`src/rtl/parity_rx.sv`:
```
// Serial frame receiver: start bit, N data bits LSB first,
// even parity bit, stop bit; one bit per bit_en strobe.
module parity_rx #(
  parameter int N = 4
) (
  input  logic         clk,
  input  logic         reset,
  input  logic         bit_en,
  input  logic         sin,
  output logic [N-1:0] data,
  output logic         valid,
  output logic         parity_err,
  output logic         frame_err,
  output logic         busy
);

  localparam int CW = (N > 1) ? $clog2(N) : 1;
  localparam logic [CW-1:0] LAST = CW'(N - 1);

  typedef enum logic [1:0] {
    IDLE,
    DATA,
    PARITY,
    STOP
  } state_t;

  state_t        state;
  logic [CW-1:0] cnt;
  logic [N-1:0]  shift;
  logic          p;

  always_ff @(posedge clk or posedge reset) begin
    if (reset) begin
      state      <= IDLE;
      cnt        <= '0;
      shift      <= '0;
      p          <= 1'b0;
      data       <= '0;
      valid      <= 1'b0;
      parity_err <= 1'b0;
      frame_err  <= 1'b0;
      busy       <= 1'b0;
    end else begin
      valid <= 1'b0;
      if (bit_en) begin
        unique case (state)
          IDLE: begin
            if (!sin) begin
              state <= DATA;
              cnt   <= '0;
              busy  <= 1'b1;
            end
          end
          DATA: begin
            shift[cnt] <= sin;
            if (cnt == LAST) begin
              state <= PARITY;
              cnt   <= '0;
            end else begin
              cnt <= cnt + 1'b1;
            end
          end
          PARITY: begin
            p     <= sin;
            state <= STOP;
          end
          STOP: begin
            // frame done: publish even on a bad stop bit
            state      <= IDLE;
            busy       <= 1'b0;
            data       <= shift;
            valid      <= 1'b1;
            parity_err <= (^shift) ^ p;
            frame_err  <= ~sin;
          end
        endcase
      end
    end
  end

endmodule

```
`config.mk`:
```
export PLATFORM = ihp-sg13g2
export DESIGN_NAME = parity_rx
export DESIGN_NICKNAME = d
export VERILOG_FILES = /design/src/rtl/parity_rx.sv
export SDC_FILE = /design/constraint.sdc
export NUM_CORES = 1
export LEC_CHECK = 0
export ABC_AREA = 1
export BUFFER_PORTS_ARGS = -buffer_cell sg13g2_buf_2
export CAP_MARGIN = 15
export CORE_MARGIN = 20
export CORE_UTILIZATION = 30
export DETAILED_ROUTE_END_ITERATION = 8
export SKIP_CTS_REPAIR_TIMING = 1
export SLEW_MARGIN = 40
export SYNTH_ARGS = -nofsm -noshare
export SYNTH_HDL_FRONTEND = slang
export SYNTH_SLANG_ARGS = --single-unit
```
`constraint.sdc`:
```
create_clock -name clk -period 0.8 [get_ports clk]
set_clock_uncertainty 0.05 [all_clocks]
set_input_delay 0.12 -clock clk [delete_from_list [all_inputs] [get_ports clk]]
set_output_delay 0.12 -clock clk [all_outputs]
set_load 0.02 [all_outputs]
```
; Word level (Yosys, flattened, before mapping)
; Index checks and enable logic that the tools add are counted.
[op_classes]
n_addsub = 1
n_lt_le_gt_ge = 2
bitwise = 2
n_reduce_logical = 11
mux = 13
n_eq_ne = 6
[ops]
columns = operator, n
row1 = AND reduction 3 bit, 3
row2 = 2-to-1 mux 2 bit, 4
row3 = case mux 2 bit (4 select lines), 1
row4 = "equality test 2 bit, second input constant", 3
row5 = AND reduction 2 bit, 3
row6 = bitwise mux 4 bit, 1
row7 = 2-to-1 mux 1 bit, 4
row8 = "!= test 2 bit, second input constant", 2
row9 = case mux 2 bit (2 select lines), 1
row10 = nonzero test 2 bit, 2
row11 = parity 4 bit, 1
row12 = "less-than comparator 2 x 3 -> 1 bit, second input constant", 1
row13 = "adder 2 x 1 -> 2 bit, second input constant", 1
row14 = demux 1 bit (select 2 bit), 1
row15 = "equality test 2 x 1 -> 1 bit, second input constant", 1
row16 = "greater-or-equal comparator 2 x 1 -> 1 bit, second input constant", 1
row17 = logical NOT 2 bit, 1
row18 = case mux 1 bit (2 select lines), 1
row19 = logical AND 1 bit, 1
row20 = NOT 1 bit, 1
row21 = bitwise XOR 1 bit, 1
[totals]
out_inout_bits = 8
reg_bits = 17
in_bits = 4
wordCells = 44

; Longest topological paths before layout
; Gate-level depths: netlist of run 1.
[depth]
word_depth = 5
depth_mapped = 8
mapped_depth_nobuf = 8

; Worst setup path after synthesis of run 1
; Ideal clock, no wire load.
[synth_timing]
path_kind = reg-to-reg
startpoint = reg state[1]
endpoint = reg data[0]
path_buffers = 0
setup_ns = 0.122
t_arrival_ns = 0.645
slack_ns = -0.017
path_stages_with_launch = 4
period_less_slack_ns = 0.817
cell_sequence = dfrbpq_1 nand2_2 nor2_2 mux2_1
[synth_via]
elab_chain_len = 2
[synth_lines]
columns = item, line
row1 = from (decl), 27  ; state_t state;
row2 = from (signal assigned), 34  ; state <= IDLE;
row3 = from (signal assigned), 49  ; state <= DATA;
row4 = from (signal assigned), 57  ; state <= PARITY;
row5 = equality test 2 bit, 46  ; unique case (state)
row6 = AND reduction 2 bit (no source line), --
row7 = to (signal assigned), 71  ; data <= shift;
row8 = to (decl), 10  ; output logic [N-1:0] data,
; No other way between the ends.
; A chain may end at the register's enable or synchronous reset.

; Worst setup path after layout of run 1
[layout_timing]
startpoint = reg state[1]
endpoint = reg shift[3]
[layout_via]
elab_chain_len = 2
[layout_lines]
columns = item, line
row1 = equality test 2 x 1 -> 1 bit, 46
row2 = AND reduction 2 bit (no source line), --
row3 = "to (signal, indexed assignment)", 55  ; shift[cnt] <= sin;
row4 = to (decl), 29  ; logic [N-1:0] shift;
; No other way between the ends.

==> summary.txt, run 1 <==
Route
  • Routed wl Metal4: 34 um
  • Vias/cell: 5.48
  • Pre-antenna DRT Iters: 4
  • Via count: 636
  • Antenna Nets Post-Route: 0
  • Metal3 wire length: 1.05 mm
  • WL/cell: 21.5 um
  • DRC: 0
  • WL final: 2.50 mm
  • Initial drt markers: 53
  • Routed length on Metal2: 1.41 mm

Setup path
  • Cell Chain, Critical Path: inv_4 -> nand2_2 -> nor2_2 -> inv_2 -> nor3_2 -> nand2_1 -> o21ai_1
  • Arrival @ worst endpoint: 880 ps
  • Worst-path maximum fanout: 5
  • Worst setup SP type: flop
  • Delay of the slowest cell on the worst path: 230 ps
  • Critical path type: reg2reg
  • Critical path's slowest cell: dfrbpq_2
  • Worst EP required: 820 ps
  • CP Capture Type: flop

Global route
  • Vias in the first global route: 608
  • Total track usage: 3.05%
  • First-pass GRT wire length: 3.77 mm
  • Total grt overflow: 0
  • Largest net degree at the start of global routing: 8
  • Initial antenna violation count: 0

Logic synthesis
  • Flops & latches, synth: 17
  • Synthesized netlist cell count: 84
  • Syn_nets: 88
  • Simple-gate portion of the synthesized area: 23.0%
  • Register area share after synthesis: 58.3%
  • Compound-Gate Fraction of Synth Area: 9.28%
  • Post-synthesis mux area share: 2.54%
  • Yosys Warn Count: 1
  • Mapped cell area: 0.00143 mm2
  • Synth cell types: 18
  • XOR/XNOR Fraction of Synth Area: 2.03%
  • Syn_area_per_cell: 17.0 um2
  • Dominant combinational cell family by area after synthesis: simple AND/OR/NAND/NOR gates

Pwr
  • Worst IR Drop VDD: 13.4 mV
  • Total power: 3.29 mW
  • Static Leakage: 172 nW
  • Power per Cell Area: 1870 mW/mm2

Timing
  • Final setup viols: 10
  • Final period util: 107%
  • Final max-slew violation count: 0
  • Max Clock Freq: 1.16 GHz
  • Slew @ Worst Pin: 148 ps
  • Max-slew headroom: 94.1%
  • Final WS setup: -58.4 ps
  • Pins over their fanout limit: 0
  • Final Critical Period: 858 ps
  • RSZ-0062 raised after global routing: true
  • Hold Fails Final Rpt: 0

Finish
  • Synth-to-layout area growth: 23.1%
  • Nets: 119
  • Ant diodes: 0
  • Most frequent cells in the layout: buf_2, dfrbpq_1, nand2_1, inv_1, buf_1
  • Fraction of layout cells with a size suffix above 1: 37.9%
  • Most common cell after layout, fill and taps aside: buf_2

Placed design
  • Place WS: -33.2 ps
  • Port-buffer cells: 11
  • Routability cong.: 0.494
  • DP HPWL: 1.81 mm

Clock tree
  • Worst-Skew Late Latency: 190 ps
  • Num CTS Buffers: 5
  • CTS Sinks: 17
  • TritonCTS clock tree: done
  • CTS Buffer Depth: 2
  • CTS clk-pin slew, worst paths: 60 ps
  • H-Tree Depth: 2
  • Clk root buf: buf_2

Floorplanning
  • Die Wd: 109 um
  • Initial Util: 32.4%
  • Num rows: 17
  • CORE AREA: 0.00441 mm2
  • TAP cells: 0
  • Die Ht: 109 um
  • Die area: 0.0119 mm2
  • Io pins: 12

Run
  • Max Cap Viol: 0

Outcome
  • Status: finished, violations left
  • Failing checks: negative setup slack

Worst hold path
  • Hold Path Class: in2reg
stage by stage:
step	TNS [ps]	hold slack, ps	instance area (um2)	std cells	util, %
2_1_floorplan	0	142	1430	84	-
3_3_place_gp	0	233	1620	104	36.7
3_5_place_dp	-132	236	1620	104	36.7
4_1_cts	-356	93.3	1680	112	38.1
5_1_grt	-840	88.0	1760	116	39.9
6_report	-291	92.1	1760	116	39.9
cells by family after synthesis:
logic type	after synthesis
AOI/OAI and AO/OA	14
xor gates and xnor gates	2
buffers and inverters	11
DFF	17
muxes	2
and+or+nand+nor	38
cell type report:
type                       count  area (um2)
sequential                    17         838
multi-input combinational     56         573
clock buffer                   5        45.4
timing repair buffer          24         216
inverter                      11        68.9
clock inverter                 3        16.3
fill                         287        2650
flip-flops by register name, indices dropped and copies added, names as in the netlist:
name,count
shift,4
busy,1
p,1
parity_err,1
data,4
cnt,2
state,2
frame_err,1
valid,1
layer usage:
metal / share of wire (%) / GRT usage [%]
Metal5: 0 / 0
Metal3: 42 / 4.79
Metal2: 57 / 7.80
Metal4: 1.4 / 0
Yosys cell counts:
cell type   n  area share, %
nand2b_1    2            1.3
nor2_1      7            3.6
a21oi_2     1            1.0
nand2_2     1           0.76
nor3_2      2            2.3
xnor2_1     2            2.0
nand2_1    16            8.1
nor2_2      3            2.3
mux2_1      2            2.5
nand3_1     5            3.2
o21ai_1     8            5.1
inv_1       8            3.0
nand3b_1    1           0.89
dfrbpq_1   17             58
inv_2       2            1.0
inv_4       1           0.76
a21oi_1     5            3.2
nor2b_1     1           0.64
power by group:
group          switching [mW]  internal, mW
logic                   0.589         0.477
clock network           0.199         0.135
registers               0.195          1.69
critical path: cells and delay by family, from the launching register on:
family	cells	cell delay [ps]
simple gates	4	330
flops	1	230
buf+inv	2	90
compound gates	1	40
final timing paths:
path                              endpoint  slack (ps)  cells past startpoint  startpoint
worst max-delay path              shift[3]         -60                      7    state[1]
worst min-delay path                     p          90                      3      bit_en
worst max register to register    shift[3]         -60                      7    state[1]
worst min register to register  parity_err         250                      2  parity_err
max in group asynchronous          data[1]         320                      3       reset
min in group asynchronous         state[0]         190                      2       reset
Power figures use the tool's default switching activity.
==> run 2: changes to the inputs <==
--- a/config.mk
+++ b/config.mk
@@ -5,7 +5,6 @@
 export SDC_FILE = /design/constraint.sdc
 export NUM_CORES = 1
 export LEC_CHECK = 0
-export ABC_AREA = 1
 export BUFFER_PORTS_ARGS = -buffer_cell sg13g2_buf_2
 export CAP_MARGIN = 15
 export CORE_MARGIN = 20
==> run 2 against run 1 <==
  * The run still ends with negative setup slack unresolved
  * Synthesized cell count shrank 20%
  * Power decreased by 2.9%
  * Setup slack better by 42 ps
  * Sequential power about the same
  * Largest power group unchanged
  * Synthesized area shrank 2.0%
  * Clock power shrank 3%
  * Critical path type unchanged
  * Largest cell class unchanged
==> summary.txt, run 2 <==
Outcome
  • Status: finished, violations left
  • Failing checks: negative setup slack

Global route
  • Largest net degree at the start of global routing: 9
  • Total grt overflow: 0
  • Initial antenna violation count: 0
  • Vias in the first global route: 604
  • First-pass GRT wire length: 3.56 mm
  • Total track usage: 2.83%

Floorplanning
  • Initial Util: 32.2%
  • Io pins: 12
  • Die area: 0.0117 mm2
  • TAP cells: 0
  • Die Ht: 108 um
  • Die Wd: 108 um
  • CORE AREA: 0.00435 mm2
  • Num rows: 17

Timing
  • RSZ-0062 raised after global routing: true
  • Final WS setup: -16.2 ps
  • Hold_ws: 161 ps
  • Hold Fails Final Rpt: 0
  • Fin Setup TNS: -23.8 ps
  • Final Critical Period: 816 ps
  • Final setup viols: 2
  • Pins over their fanout limit: 0
  • Max Clock Freq: 1.23 GHz
  • Slew @ Worst Pin: 136 ps
  • Final period util: 102%
  • Max-slew headroom: 94.6%
  • Final max-slew violation count: 0

Logic synthesis
  • Top cells by count, synth: dfrbpq_1, mux2_1, o21ai_1
  • Mapped cell area: 0.00140 mm2
  • Flops & latches, synth: 17
  • Syn_area_per_cell: 20.9 um2
  • Synthesized netlist cell count: 67
  • Synth cell types: 19
  • Ys flop type: dfrbpq_1
  • Post-synth top area share: 59.5%
  • Largest area contributor in the netlist: dfrbpq_1
  • Yosys Warn Count: 1
  • Register area share after synthesis: 59.5%
  • Most common cell in the synthesized netlist: dfrbpq_1
  • Synth top area cells: dfrbpq_1, mux2_1, o21ai_1
  • Syn_nets: 71

Route
  • Vias/cell: 5.59
  • DRC: 0
  • Pre-antenna DRT Iters: 4
  • WL/cell: 21.5 um
  • Initial drt markers: 41
  • Antenna Nets Post-Route: 0
  • Via count: 570
  • WL final: 2.19 mm

Finish
  • Largest registers: data: 4 flops, shift: 4 flops
  • Most frequent cells in the layout: buf_2, dfrbpq_1, buf_1, mux2_1, o21ai_1
  • Most common cell after layout, fill and taps aside: buf_2
  • Nets: 105
  • Synth-to-layout area growth: 21.8%
  • Ant diodes: 0
  • Layout Cells excl Fill: 102
  • Fraction of layout cells with a size suffix above 1: 26.5%

Setup path
  • Arrival @ worst endpoint: 840 ps
  • CP top delay family: flip-flops
  • Worst EP required: 820 ps
  • Crit path from: state[0]
  • Critical path type: reg2reg
  • Critical path's slowest cell: dfrbpq_2
  • CP Depth: 3
  • Reg2reg start: state[0]
  • Critical path endpoint: shift[3]
  • R2R setup slack: -20 ps
  • Buf+Inv Stages, Crit Path: 1
  • Delay of the slowest cell on the worst path: 220 ps
  • Reg2Reg Depth: 3
  • Cell Chain, Critical Path: buf_8 -> and4_1 -> mux2_1
  • CP Capture Type: flop
  • Worst setup SP type: flop
  • Worst-path maximum fanout: 4
  • Worst flop-to-flop path endpoint: shift[3]

Clock tree
  • CTS Sinks: 17
  • CTS Buffer Depth: 2
  • CTS clk-pin slew, worst paths: 60 ps
  • Clk root buf: buf_2
  • Worst-Skew Late Latency: 190 ps
  • Num CTS Buffers: 5
  • TritonCTS clock tree: done
  • H-Tree Depth: 2

Placed design
  • DP HPWL: 1.62 mm
  • Routability cong.: 0.512
  • Placed cells: 91
  • Port-buffer cells: 11

Pwr
  • Worst IR Drop VDD: 13.4 mV
  • Static Leakage: 171 nW
  • Power per Cell Area: 1870 mW/mm2

Worst hold path
  • Hold Path Class: in2reg
  • Worst hold stages: 4

Run
  • Max Cap Viol: 0
## run 2: cell types whose count changed after synthesis, sizes merged, moves of 2 or more
cell / previous run / this run
a21oi: 6 / 2
buf: 0 / 2
inv: 11 / 5
nand3: 5 / 1
mux2: 2 / 9
nand2: 17 / 7
nor2: 10 / 3
## run 2: cell families after synthesis
| group | count (synthesis) | share of synthesized area, % |
|---|---|---|
| buffers and inverters | 7 | 4.67 |
| and+or+nand+nor | 17 | 11.2 |
| DFF | 17 | 59.5 |
| muxes | 9 | 11.7 |
| AOI/OAI and AO/OA | 13 | 8.82 |
| xor gates and xnor gates | 4 | 4.15 |
## run 2: how the worst min path moves through the flow
stage / from / endpoint / slack, ps
floorplan: sin / frame_err / 150
global placement: parity_err / parity_err / 220
detailed placement: frame_err / frame_err / 230
CTS: bit_en / busy / 150
global route: bit_en / busy / 170
finish: bit_en / busy / 160
## run 2: worst register-to-register path, stage by stage (launching register included)
cell      delay (ps)
dfrbpq_2         220
buf_8             80
and4_1           180
mux2_1           160
## run 2: metrics by stage
| step | area (um2) | worst slack [ps] | utilization, % | power [mW] |
|---|---|---|---|---|
| 3_5_place_dp | 1600 | -72.1 | 36.7 | 2.82 |
| 4_1_cts | 1660 | -36.4 | 38.1 | 3.15 |
| 3_3_place_gp | 1600 | -58.8 | 36.7 | 2.80 |
| 2_1_floorplan | 1400 | 23.7 | - | 2.52 |
| 6_report | 1700 | -16.2 | 39.2 | 3.19 |
| 5_1_grt | 1700 | -39.6 | 39.2 | 3.38 |
## run 2: layout make-up
class | count | area, um2
fillers | 292 | 2650
flip-flops and latches | 17 | 836
multi-input cells | 43 | 504
repair buffers | 29 | 274
clock buffers | 5 | 45.4
inverters | 5 | 27.2
clock inverters | 3 | 16.3
## run 2: report_power, final
part           internal, mW  switching (mW)
clock network         0.135           0.190
registers              1.68           0.185
logic                 0.550           0.454
## run 2: routing by layer
| metal | wire length (um) | part of all wire, % | global-route usage (%) | up-vias |
|---|---|---|---|---|
| Metal4 | 4 | 0.18 | 0 | 0 |
| Metal1 | - | - | - | 307 |
| Metal5 | 0 | 0 | 0 | - |
| Metal3 | 1150 | 52 | 5.37 | 4 |
| Metal2 | 1040 | 47 | 5.99 | 259 |
==> run 3: changes to the inputs <==
--- a/config.mk
+++ b/config.mk
@@ -5,11 +5,13 @@
 export SDC_FILE = /design/constraint.sdc
 export NUM_CORES = 1
 export LEC_CHECK = 0
+export ABC_AREA = 1
 export BUFFER_PORTS_ARGS = -buffer_cell sg13g2_buf_2
 export CAP_MARGIN = 15
 export CORE_MARGIN = 20
 export CORE_UTILIZATION = 30
 export DETAILED_ROUTE_END_ITERATION = 8
+export RECOVER_POWER = 25
 export SKIP_CTS_REPAIR_TIMING = 1
 export SLEW_MARGIN = 40
 export SYNTH_ARGS = -nofsm -noshare
==> run 3 against run 2 <==
  * The run still ends with negative setup slack unresolved
  * Core utilization is 0.65 points higher
  * Global-route usage is 0.22 points higher
  * First-iteration DRC count is 29% higher
  * Die area is 1.3% higher
  * Fmax is 4.8% lower
  * Final cell count is 14% higher
  * Critical path type unchanged
  * Critical endpoint unchanged
  * Highest routed layer unchanged
==> summary.txt, run 3 (synthesis gave the netlist of run 1 again) <==
Route
  • Via count: 639
  • Initial drt markers: 53
  • DRC: 0
  • WL/cell: 21.6 um
  • Antenna Nets Post-Route: 0
  • WL final: 2.50 mm
  • Vias/cell: 5.51
  • Pre-antenna DRT Iters: 4

Placed design
  • Routability cong.: 0.494
  • Port-buffer cells: 11
  • DP HPWL: 1.81 mm

Setup path
  • CP Capture Type: flop
  • Arrival @ worst endpoint: 880 ps
  • Worst-path maximum fanout: 5
  • Worst setup SP type: flop
  • Critical path's slowest cell: dfrbpq_2
  • Delay of the slowest cell on the worst path: 230 ps
  • Critical path type: reg2reg
  • Reg2Reg Depth: 7
  • Cell Chain, Critical Path: inv_4 -> nand2_2 -> nor2_2 -> inv_2 -> nor3_2 -> nand2_1 -> o21ai_1
  • Worst EP required: 820 ps
  • Reg2reg start: state[1]
  • Worst flop-to-flop path endpoint: shift[3]
  • R2R setup slack: -60 ps

Finish
  • Largest registers: data: 4 flops, shift: 4 flops
  • Synth-to-layout area growth: 23.0%
  • Ant diodes: 0
  • Nets: 119
  • Fraction of layout cells with a size suffix above 1: 37.1%
  • Core Util, Final: 39.8%
  • Most common cell after layout, fill and taps aside: buf_2
  • Most frequent cells in the layout: buf_2, dfrbpq_1, nand2_1, inv_1, buf_1

Timing
  • Pins over their fanout limit: 0
  • Max-slew headroom: 94.1%
  • Final setup viols: 10
  • Hold Fails Final Rpt: 0
  • RSZ-0062 raised after global routing: true
  • Final max-slew violation count: 0
  • Final Critical Period: 857 ps
  • Max Clock Freq: 1.17 GHz
  • Final period util: 107%
  • Final WS setup: -56.9 ps
  • Slew @ Worst Pin: 149 ps

Pwr
  • Total power: 3.29 mW
  • Static Leakage: 172 nW
  • Worst IR Drop VDD: 13.4 mV
  • Power per Cell Area: 1870 mW/mm2

Global route
  • Total track usage: 3.05%
  • Total grt overflow: 0
  • Initial antenna violation count: 0
  • Vias in the first global route: 608
  • First-pass GRT wire length: 3.77 mm
  • Largest net degree at the start of global routing: 8

Floorplanning
  • Initial Util: 32.4%
  • Io pins: 12
  • Num rows: 17
  • TAP cells: 0
  • Die area: 0.0119 mm2
  • Die Ht: 109 um
  • Die Wd: 109 um
  • CORE AREA: 0.00441 mm2

Clock tree
  • CTS Buffer Depth: 2
  • Num CTS Buffers: 5
  • Worst-Skew Late Latency: 190 ps
  • CTS Sinks: 17
  • TritonCTS clock tree: done
  • Clk root buf: buf_2
  • H-Tree Depth: 2
  • CTS clk-pin slew, worst paths: 60 ps

Worst hold path
  • Hold Path Class: in2reg
  • Worst hold stages: 3
  • Origin of the worst min-delay path: bit_en
  • Hold Path End: p

Run
  • Max Cap Viol: 0

Outcome
  • Failing checks: negative setup slack
  • Status: finished, violations left
==> run 3: cell count changes in the layout (fill, tap and decap cells not counted), sizes merged, moves of 4 or more <==
cell / previous run / this run
buf: 34 / 29
nor2: 3 / 10
nand3: 1 / 5
nand2: 7 / 17
a21oi: 2 / 6
inv: 8 / 14
mux2: 9 / 2
==> run 3: power by group <==
part | total [mW] | switching (mW) | internal [mW]
Sequential | 1.89 | 0.196 | 1.69
Clock | 0.333 | 0.198 | 0.135
Combinational | 1.07 | 0.593 | 0.477
Total | 3.29 | 0.986 | 2.31
==> run 3: how the worst max path moves through the flow <==
stage                  start        end  slack (ps)  depth (start not counted)
floorplan           state[0]    data[0]          20                          3
global placement    state[1]  frame_err           4                          5
detailed placement  state[1]   shift[3]         -30                          7
CTS                 state[1]    data[1]         -60                          5
global route        state[1]   shift[3]         -90                          7
finish              state[1]   shift[3]         -60                          7
==> run 3: critical path, delay by kind of cell (launching register included) <==
family | cells | cell delay [ps]
AOI/OAI and AO/OA | 1 | 40
buffers and inverters | 2 | 90
DFF | 1 | 230
and+or+nand+nor | 4 | 330
==> run 3: layout make-up <==
type                       count  area [um2]
fill                         288        2650
multi-input combinational     56         573
timing repair buffer          24         214
clock buffer                   5        45.4
inverter                      11        68.9
sequential                    17         838
clock inverter                 3        16.3
==> run 3: layer usage <==
layer   up-vias  GRT usage (%)  routed length, um
Metal1      346              -                  -
Metal2      287           7.80               1390
Metal3        6           4.79               1070
Metal4        0              0                 38
Metal5        -              0                  0
==> run 3: stage by stage <==
| stage | instance area (um2) | TNS (ps) | hold slack (ps) | std cells | setup WS, ps |
|---|---|---|---|---|---|
| detailed placement | 1620 | -132 | 236 | 104 | -33.2 |
| CTS | 1680 | -356 | 93.3 | 112 | -56.6 |
| floorplan | 1430 | 0 | 142 | 84 | 21.1 |
| global placement | 1620 | 0 | 233 | 104 | 3.64 |
| finish | 1760 | -298 | 93.5 | 116 | -56.9 |
| global route | 1760 | -840 | 88.0 | 116 | -88.5 |
